File: config.mk
export PLATFORM = ihp-sg13g2
export DESIGN_NAME = spin_credit_controller
export DESIGN_NICKNAME = d
export VERILOG_FILES = /design/src/rtl/spin_credit_controller.sv
export SDC_FILE = /design/constraint.sdc
export NUM_CORES = 1
export LEC_CHECK = 0
export BUFFER_PORTS_ARGS = -buffer_cell sg13g2_buf_2
export CAP_MARGIN = 20
export CORE_MARGIN = 20
export CORE_UTILIZATION = 25
export DETAILED_ROUTE_END_ITERATION = 16
export PLACE_DENSITY_LB_ADDON = 0.2
export SLEW_MARGIN = 20
export SYNTH_ARGS = -nofsm -noshare
export SYNTH_HDL_FRONTEND = slang
export SYNTH_SLANG_ARGS = --single-unit
export TNS_END_PERCENT = 100
File: constraint.sdc
create_clock -name clk -period 2.65 [get_ports clk]
set_input_delay 0.1325 -clock clk [delete_from_list [all_inputs] [get_ports clk]]
set_output_delay 0.1325 -clock clk [all_outputs]
set_load 0.02 [all_outputs]
File: src/rtl/spin_credit_controller.sv
// spin_credit_controller
//   Sequences one play of the slot machine and owns the credit balance.
//   IDLE -> SPINNING (reels running) -> LOOKUP (one cycle, payout x bet)
//   -> PAYING (one credit per tick, spin_btn fast-forwards) -> IDLE.
//
// Ports
//   clk, rst_n        : clock, async active-low reset
//   coin              : pulse, +1 credit in any state
//   bet_btn           : pulse, bet 1..MAX_BET wrap (IDLE only)
//   spin_btn          : pulse, start spin (IDLE) / fast-forward (PAYING)
//   tick              : pulse, payout count rate
//   reels_done        : pulse, reel_symbols valid this cycle
//   reel_symbols[8:0] : {reel2, reel1, reel0}
//   payout[15:0]      : payout table result for lookup_symbols
//   lookup_symbols    : latched symbols driving the payout table
//   spin_start        : one-cycle pulse to the reel animator
//   credits, bet, win : balance, current bet, last win
//   busy, state       : not-IDLE flag, FSM state for the overlay
module spin_credit_controller #(
  parameter int CREDIT_W      = 16,
  parameter int MAX_BET       = 3,
  parameter int START_CREDITS = 100
) (
  input  logic                clk,
  input  logic                rst_n,
  input  logic                coin,
  input  logic                bet_btn,
  input  logic                spin_btn,
  input  logic                tick,
  input  logic                reels_done,
  input  logic [8:0]          reel_symbols,
  input  logic [15:0]         payout,
  output logic [8:0]          lookup_symbols,
  output logic                spin_start,
  output logic [CREDIT_W-1:0] credits,
  output logic [1:0]          bet,
  output logic [CREDIT_W-1:0] win,
  output logic                busy,
  output logic [1:0]          state
);

  typedef enum logic [1:0] {IDLE = 2'd0, SPINNING = 2'd1, LOOKUP = 2'd2, PAYING = 2'd3} st_e;

  localparam logic [1:0]          MAXB   = 2'(MAX_BET);
  localparam logic [CREDIT_W-1:0] CR_MAX = {CREDIT_W{1'b1}};
  localparam logic [CREDIT_W+1:0] SUM_MAX = {2'b00, CR_MAX};

  st_e                 st, st_nx;
  logic [CREDIT_W-1:0] rem, rem_nx;
  logic [CREDIT_W-1:0] credits_nx, win_nx;
  logic [1:0]          bet_nx;
  logic [8:0]          sym_nx;
  logic                start_nx;

  // Credit delta for this cycle: all increments (coin, tick, fast-forward)
  // and the spin deduction are folded into one saturating update so that
  // coin collisions with FSM activity simply add up.
  logic [CREDIT_W+1:0] add, sub, sum;

  // Payout scaled by bet; 18 bits holds 65535 x 3 without overflow.
  logic [17:0]         prod;
  logic [CREDIT_W-1:0] prod_sat;

  assign prod = 18'(payout) * 18'(bet);

  always_comb begin
    prod_sat = CREDIT_W'(prod);
    if (CREDIT_W < 18 && (prod >> CREDIT_W) != '0) prod_sat = CR_MAX;
  end

  always_comb begin
    st_nx    = st;
    bet_nx   = bet;
    win_nx   = win;
    sym_nx   = lookup_symbols;
    rem_nx   = rem;
    start_nx = 1'b0;
    add      = {{(CREDIT_W+1){1'b0}}, coin};
    sub      = '0;
    case (st)
      IDLE: begin
        if (bet_btn) bet_nx = (bet == MAXB) ? 2'd1 : bet + 2'd1;
        // Spin uses the pre-advance bet when both buttons land together.
        if (spin_btn && credits >= {{(CREDIT_W-2){1'b0}}, bet}) begin
          sub      = {{CREDIT_W{1'b0}}, bet};
          win_nx   = '0;
          start_nx = 1'b1;
          st_nx    = SPINNING;
        end
      end
      SPINNING: begin
        if (reels_done) begin
          sym_nx = reel_symbols;
          st_nx  = LOOKUP;
        end
      end
      LOOKUP: begin
        win_nx = prod_sat;
        if (prod_sat == '0) begin
          st_nx = IDLE;
        end else begin
          rem_nx = prod_sat;
          st_nx  = PAYING;
        end
      end
      PAYING: begin
        // Fast-forward takes precedence over a same-cycle tick.
        if (spin_btn) begin
          add    = add + {2'b00, rem};
          rem_nx = '0;
          st_nx  = IDLE;
        end else if (tick) begin
          add    = add + {{(CREDIT_W+1){1'b0}}, 1'b1};
          rem_nx = rem - 1'b1;
          if (rem == {{(CREDIT_W-1){1'b0}}, 1'b1}) st_nx = IDLE;
        end
      end
      default: st_nx = IDLE;
    endcase
    // Deduction only happens when credits >= bet, so sum never underflows.
    sum        = {2'b00, credits} + add - sub;
    credits_nx = (sum > SUM_MAX) ? CR_MAX : sum[CREDIT_W-1:0];
  end

  always_ff @(posedge clk or negedge rst_n) begin
    if (!rst_n) begin
      st             <= IDLE;
      credits        <= CREDIT_W'(START_CREDITS);
      bet            <= 2'd1;
      win            <= '0;
      lookup_symbols <= '0;
      rem            <= '0;
      spin_start     <= 1'b0;
    end else begin
      st             <= st_nx;
      credits        <= credits_nx;
      bet            <= bet_nx;
      win            <= win_nx;
      lookup_symbols <= sym_nx;
      rem            <= rem_nx;
      spin_start     <= start_nx;
    end
  end

  assign busy  = (st != IDLE);
  assign state = st;

endmodule
==> reports/qor.yml, run 1 <==
cells_and_area:
  ff_latch_area_um2: 3037
  diodes: 0
  layout-drive-gt1-share_pct: 10.93
  fillers: 3576
  multi_input_comb_area_um2: 8470
  syn_to_final_growth_pct: 13.71
  final_nets: 1249
place:
  hpwl_um: 29050
  io_buffer_count: 78
  place_congestion: 0.5075
timing:
  fin_skew_ns: 0.01212
  tightest_slew_ns: 0.3945
  max_freq_mhz: 406.9
  period_needed_ns: 2.458
  finalHoldViolCount: 0
  final-setup-viol-count: 0
  fanout_violations: 1
  relSlewSlack_pct: 84.27
  rsz0062_at_grt: "true"
  drv_slew: 0
  fin_crit_sh_pct: 92.75
  setup_tns_ns: 0
clock_tree:
  cts_buffers: 17
  cts_tree: "done"
  cts.sinks: 62
  cts.reportedPaths.clkPinSlew_ns: 0.03
  htreeDepth: 4
  clockBufferDepth: 2
  cts_root_buffer: "buf_8"
  clock_latency_ns: 0.30
global_route:
  use_metal4_pct: 0
  antenna_found_initial: 0
  grt_usage_pct: 6.568
  grt_max_degree: 17
  grt_pass1_wl_um: 54690
  use_metal2_pct: 14.81
  grt_use_metal3_pct: 11.73
  gr-max-usage-layer: "Metal2"
  overflow: 0
  grt_pass1_vias: 8203
synth:
  yosysSeqAreaShare_pct: 23.64
  synth.most_common_cell: "o21ai_1"
  ys_warn_count: 1
  ys_ff_latch: 62
  synth_cell_types: 35
  synth_top_flop_cell: "dfrbpq_1"
  synth_top_area_cell: "dfrbpq_1"
  syn_area_um2: 12850
  ys_top_cells_by_count: "121 x o21ai_1, 112 x nor2_1, 94 x nand2_1"
  avgSynthCellArea_um2: 12.10
  yosysTopAreaCellShare_pct: 23.64
  syn_inst: 1062
  synth.net_count: 1094
  synthTopCellsByArea: "dfrbpq_1 24%, o21ai_1 8.5%, nor2_1 6.3%, nand2_1 5.3%, xnor2_1 4.7%"
power:
  p_total_uw: 8245
  p_clk_share_pct: 15.6
  p_switching_uw: 3536
  power_density_nw_per_um2: 564.3
  leakagePower_uw: 2.277
  p_int_uw: 4707
  power_frac_seq_pct: 26.8
  ir_worst_vdd_mv: 7.526
  pwr-share-comb_pct: 57.6
  swShare_pct: 42.89
setup_path:
  worst_ep_required_time_ns: 2.81
  r2r_cells: 16
  endpoint_kind: "flip-flop"
  critical_path.startpoint_type: "flip-flop"
  r2r_end: "rem[4]"
  crit_type: "reg2reg"
  r2r_start: "bet[1]"
  cp_max_fo: 8
  r2r_slack_ns: 0.19
  critPathArrivalTime_ns: 2.62
detailed_routing:
  wl_metal3_um: 17710
  drc: 0
  vias: 7922
  drt_pre_antenna_iters: 4
  wl_per_cell_um: 29.17
  vias_per_cell: 6.509
  metal2_length_um: 17150
  wl_um: 35500
  initialDrtViolationCount: 369
  route.metal4.wl_um: 632
  ant_nets: 0
job:
  maxCapViolations: 0
floorplan:
  ioPinCount: 79
  dieArea_um2: 71130
  die_h_um: 266.7
  start_util_pct: 25.48
  die_w_um: 266.7
  core-area_um2: 50420
  n_tap_cell: 0
  std_cell_rows: 59
worst_hold_path:
  holdPathStages: 4
  worstHoldStart: "bet_btn"
  hold_class: "in2reg"
  holdPathEnd: "bet[1]"
status:
  violations: "max-fanout violations"
  status: "complete, but fails checks"
-- power groups by stage --
stage	registers (uW)	logic, uW	clock network [uW]
global route	2260	5290	1360
floorplan	2270	3260	0
global placement	2230	4720	0
detailed placement	2220	4670	0
CTS	2220	4700	1320
finish	2210	4750	1290
-- state kept, by name, summed over array words and instances, names as in the netlist --
name and flops:
state 2, rem 16, bet 2, credits 16, win 16, spin_start 1, lookup_symbols 9
-- area by class of cell --
type                    count  share of cell area (%)
flip-flops and latches     62                   20.79
inverters                  53                   1.987
clock buffers              17                   5.129
repair buffers            245                   14.06
multi-input cells         838                   57.97
clock inverters             2                 0.07451
-- routing by layer --
layer	part of all wire, %	up-vias
Metal4	1.8	2
Metal2	48	3752
Metal1	-	4056
Metal5	0.014	-
Metal3	50	112
-- critical path, cell delays in order (launching register included) --
cell and delay [ns]:
dfrbpq_1 0.21, buf_4 0.14, buf_1 0.11, nand2_1 0.09, xnor2_1 0.17, and2_1 0.14, nand4_1 0.06, buf_2 0.13
nand3_1 0.10, a221oi_1 0.20, mux2_1 0.23, or4_1 0.23, o21ai_1 0.14, buf_8 0.12, buf_2 0.12, o21ai_1 0.08
o21ai_1 0.05
-- through the flow --
step           worst slack, ns  area (um^2)  utilization [%]  std cells  hold WS [ns]
2_1_floorplan           0.3998        12850                -       1062        0.2295
3_3_place_gp            0.1291        13600            26.97       1182        0.2873
3_5_place_dp            0.1273        13600            26.97       1182        0.2766
4_1_cts                 0.1209        14510            28.77       1210       0.06589
5_1_grt              -0.007972        14610            28.98       1217       0.08926
6_report                0.1921        14610            28.98       1217       0.08559
-- worst max path at each step --
stage	startpoint	end
finish	bet[1]	rem[4]
detailed placement	rem[0]	credits[13]
CTS	rem[0]	credits[13]
global route	rem[5]	credits[13]
floorplan	credits[13]	credits[13]
global placement	rem[0]	credits[13]
-- layout by cell type, fill, tap and decap left out, drive strengths merged, types with 30 or more instances in the layout --
master	count
xnor2	42
buf	253
dfrbpq	62
a22oi	33
inv	55
nor4	30
and2	38
nand3	44
o21ai	121
nand2	95
a21oi	66
nor2	113
nor3	38
-- logic make-up (layout without fill, tap and decap cells) --
kind of cell | count (synthesis) | in the layout | share of synthesized area (%)
buf+inv | 162 | 317 | 10.77
xor+xnor | 56 | 56 | 6.327
mux | 26 | 26 | 3.686
compound gates | 268 | 268 | 21.06
flops | 62 | 62 | 23.64
simple gates | 488 | 488 | 34.51
-- repair_timing --
action / in CTS / in global routing
endpoints found under the setup margin: 0 / 25
setup buffers: 0 / 7
resized for setup: 0 / 15
hold endpoints to repair: 9 / 0
hold buffers: 9 / 0
No activity file was read; power rests on OpenSTA's default activity.
==> run 2, diff against run 1 <==
--- a/config.mk
+++ b/config.mk
@@ -9,6 +9,7 @@
 export CAP_MARGIN = 20
 export CORE_MARGIN = 20
 export CORE_UTILIZATION = 25
+export CTS_BUF_LIST = sg13g2_buf_2
 export DETAILED_ROUTE_END_ITERATION = 16
 export PLACE_DENSITY_LB_ADDON = 0.2
 export SLEW_MARGIN = 20
==> constraint.sdc (replaced) <==
create_clock -name clk -period 3.1 [get_ports clk]
set_input_delay 0.155 -clock clk [delete_from_list [all_inputs] [get_ports clk]]
set_output_delay 0.155 -clock clk [all_outputs]
set_load 0.02 [all_outputs]
==> run 2 against run 1 <==
Effect of this change:
- the flow still finishes with violations (max-fanout violations)
- setup slack improved by 0.065 ns
- fmax decreased by 14%
- worst hold slack worse by 0.048 ns
- combinational power fell by 20%
- register-to-register slack better by 0.07 ns
- sequential share of layout area rose by 1.6 points
- utilization down 2.0 points
- first-iteration DRC count rose by 1.4%
- global-route usage fell by 0.086 points
- via count fell by 2.8%
- final cell count down 3.9%
==> reports/qor.yml, run 2 (synthesis gave the netlist of run 1 again) <==
status:
  status: "complete, but fails checks"
  violations: "max-fanout violations"
power:
  p_total_uw: 6057  # -27%
  ir_worst_vdd_mv: 13.80  # +83%
  power_density_nw_per_um2: 445.5  # -21%
  leakagePower_uw: 2.323  # +2.0%
cells_and_area:
  final_cell_mix: "121 x o21ai_1, 112 x nor2_1, 107 x buf_1"
  final_common_cell: "o21ai_1"
  syn_to_final_growth_pct: 5.803
  top_regs: "credits: 16 flops, rem: 16 flops, win: 16 flops"
  diodes: 0  # unchanged
  fillers: 3615  # +1.1%
  finalNonFillerCells: 1170  # -3.9%
  final_nets: 1202  # -3.8%
  layout-drive-gt1-share_pct: 9.316  # -1.6 points
floorplan:
  dieArea_um2: 71130  # unchanged
  die_w_um: 266.7  # unchanged
  die_h_um: 266.7  # unchanged
  n_tap_cell: 0  # unchanged
  std_cell_rows: 59  # unchanged
  start_util_pct: 25.48  # unchanged
  ioPinCount: 79  # unchanged
  core-area_um2: 50420  # unchanged
timing:
  tightest_slew_ns: 0.4088  # +0.01433 ns
  setup_tns_ns: 0  # unchanged
  max_freq_mhz: 351.8  # -14%
  rsz0062_at_grt: "false"
  period_needed_ns: 2.843  # +0.3849 ns
  finalWorstSetupSlack_ns: 0.2572  # +0.06509 ns
  final-setup-viol-count: 0  # unchanged
  relSlewSlack_pct: 83.70  # -0.57 points
  fanout_violations: 1  # unchanged
  fin_crit_sh_pct: 91.70  # -1.0 points
  finalHoldViolCount: 0  # unchanged
  drv_slew: 0  # unchanged
  fin_skew_ns: 0.01478  # +0.002666 ns
detailed_routing:
  wl_per_cell_um: 29.93  # +2.6%
  drc: 0  # unchanged
  vias_per_cell: 6.583  # +1.1%
  initialDrtViolationCount: 374  # +1.4%
  drt_pre_antenna_iters: 4  # unchanged
  wl_um: 35010  # -1.4%
  vias: 7702  # -2.8%
  ant_nets: 0  # unchanged
global_route:
  antenna_found_initial: 1  # +1
  grt_pass1_wl_um: 53960  # -1.3%
  overflow: 0  # unchanged
  grt_max_degree: 17  # unchanged
  grt_usage_pct: 6.482  # -0.086 points
  grt_pass1_vias: 8006  # -2.4%
clock_tree:
  cts_root_buffer: "buf_2"
  clock_latency_ns: 0.35  # +0.05 ns
  cts.reportedPaths.clkPinSlew_ns: 0.07  # +0.04 ns
  htreeDepth: 4  # unchanged
  clockBufferDepth: 2  # unchanged
  cts_tree: "done"
  cts_buffers: 17  # unchanged
  cts.sinks: 62  # unchanged
place:
  place_ws_ns: 0.2755  # +0.1481 ns
  dp.cells: 1141  # -3.5%
  hpwl_um: 28650  # -1.4%
  place_congestion: 0.5085  # +0.20%
  io_buffer_count: 78  # unchanged
job:
  maxCapViolations: 0  # unchanged
setup_path:
  r2r_slack_ns: 0.26  # +0.07 ns
  critPathArrivalTime_ns: 3.06  # +0.44 ns
  cp_max_fo: 8  # unchanged
  worst_ep_required_time_ns: 3.32  # +0.51 ns
  endpoint_kind: "flip-flop"
  crit_type: "reg2reg"
  critical_path.startpoint_type: "flip-flop"
worst_hold_path:
  hold_class: "in2reg"
## run 2: cell types whose count changed in the layout (fill, tap and decap cells not counted), sizes merged
cell         previous run  this run
buf                   253       205
dlygate4sd3             9        10
## run 2: where the power goes
group          internal [uW]  switching [uW]
logic                   1430            2350
clock network            109             203
registers               1680             277
## run 2: area by class of cell
cell class              instances  area (um^2)  share of cell area [%]
flip-flops and latches         62         3039                   22.35
multi-input cells             838         8428                   61.99
inverters                      53        288.5                   2.122
repair buffers                198         1675                   12.32
clock buffers                  17        154.2                   1.134
clock inverters                 2        10.89                 0.08007
## run 2: critical path, stage by stage, from the launching register on
cell,delay [ns]
dfrbpq_1,0.28
or4_1,0.28
nor4_2,0.19
nand4_1,0.13
buf_1,0.18
and3_1,0.13
or4_1,0.19
a221oi_1,0.21
a21oi_1,0.07
or3_1,0.23
a221oi_1,0.21
o21ai_1,0.21
nand2_2,0.15
buf_1,0.17
nand3_1,0.08
## run 2: metrics by stage
stage	utilization (%)	instance area [um^2]	hold slack (ns)
floorplan	-	12850	0.2520
global placement	26.31	13270	0.2868
detailed placement	26.31	13270	0.2831
CTS	26.93	13580	0.01795
global route	26.96	13600	0.008154
finish	26.96	13600	0.03789
## run 2: worst paths after layout
path / startpoint / end / depth (start not counted)
worst max-delay path: credits[3] / credits[11] / 14
max in group asynchronous: rst_n / win[12] / 4
min in group asynchronous: rst_n / rem[3] / 1
worst min-delay path: bet_btn / bet[1] / 4
worst min register to register: win[6] / win[6] / 2
worst max register to register: credits[3] / credits[11] / 14
## run 2: layer usage
layer	global-route usage (%)	wire length, um	up-vias
Metal5	0	15	-
Metal4	0	315	4
Metal3	11.31	17040	82
Metal2	14.96	17640	3655
Metal1	-	-	3961
## run 2: timing repair
action	in CTS	in global routing
endpoints found under the hold margin	9	1
resized for setup	0	1
endpoints found under the setup margin	0	1
setup buffers	0	0
hold buffers	9	1
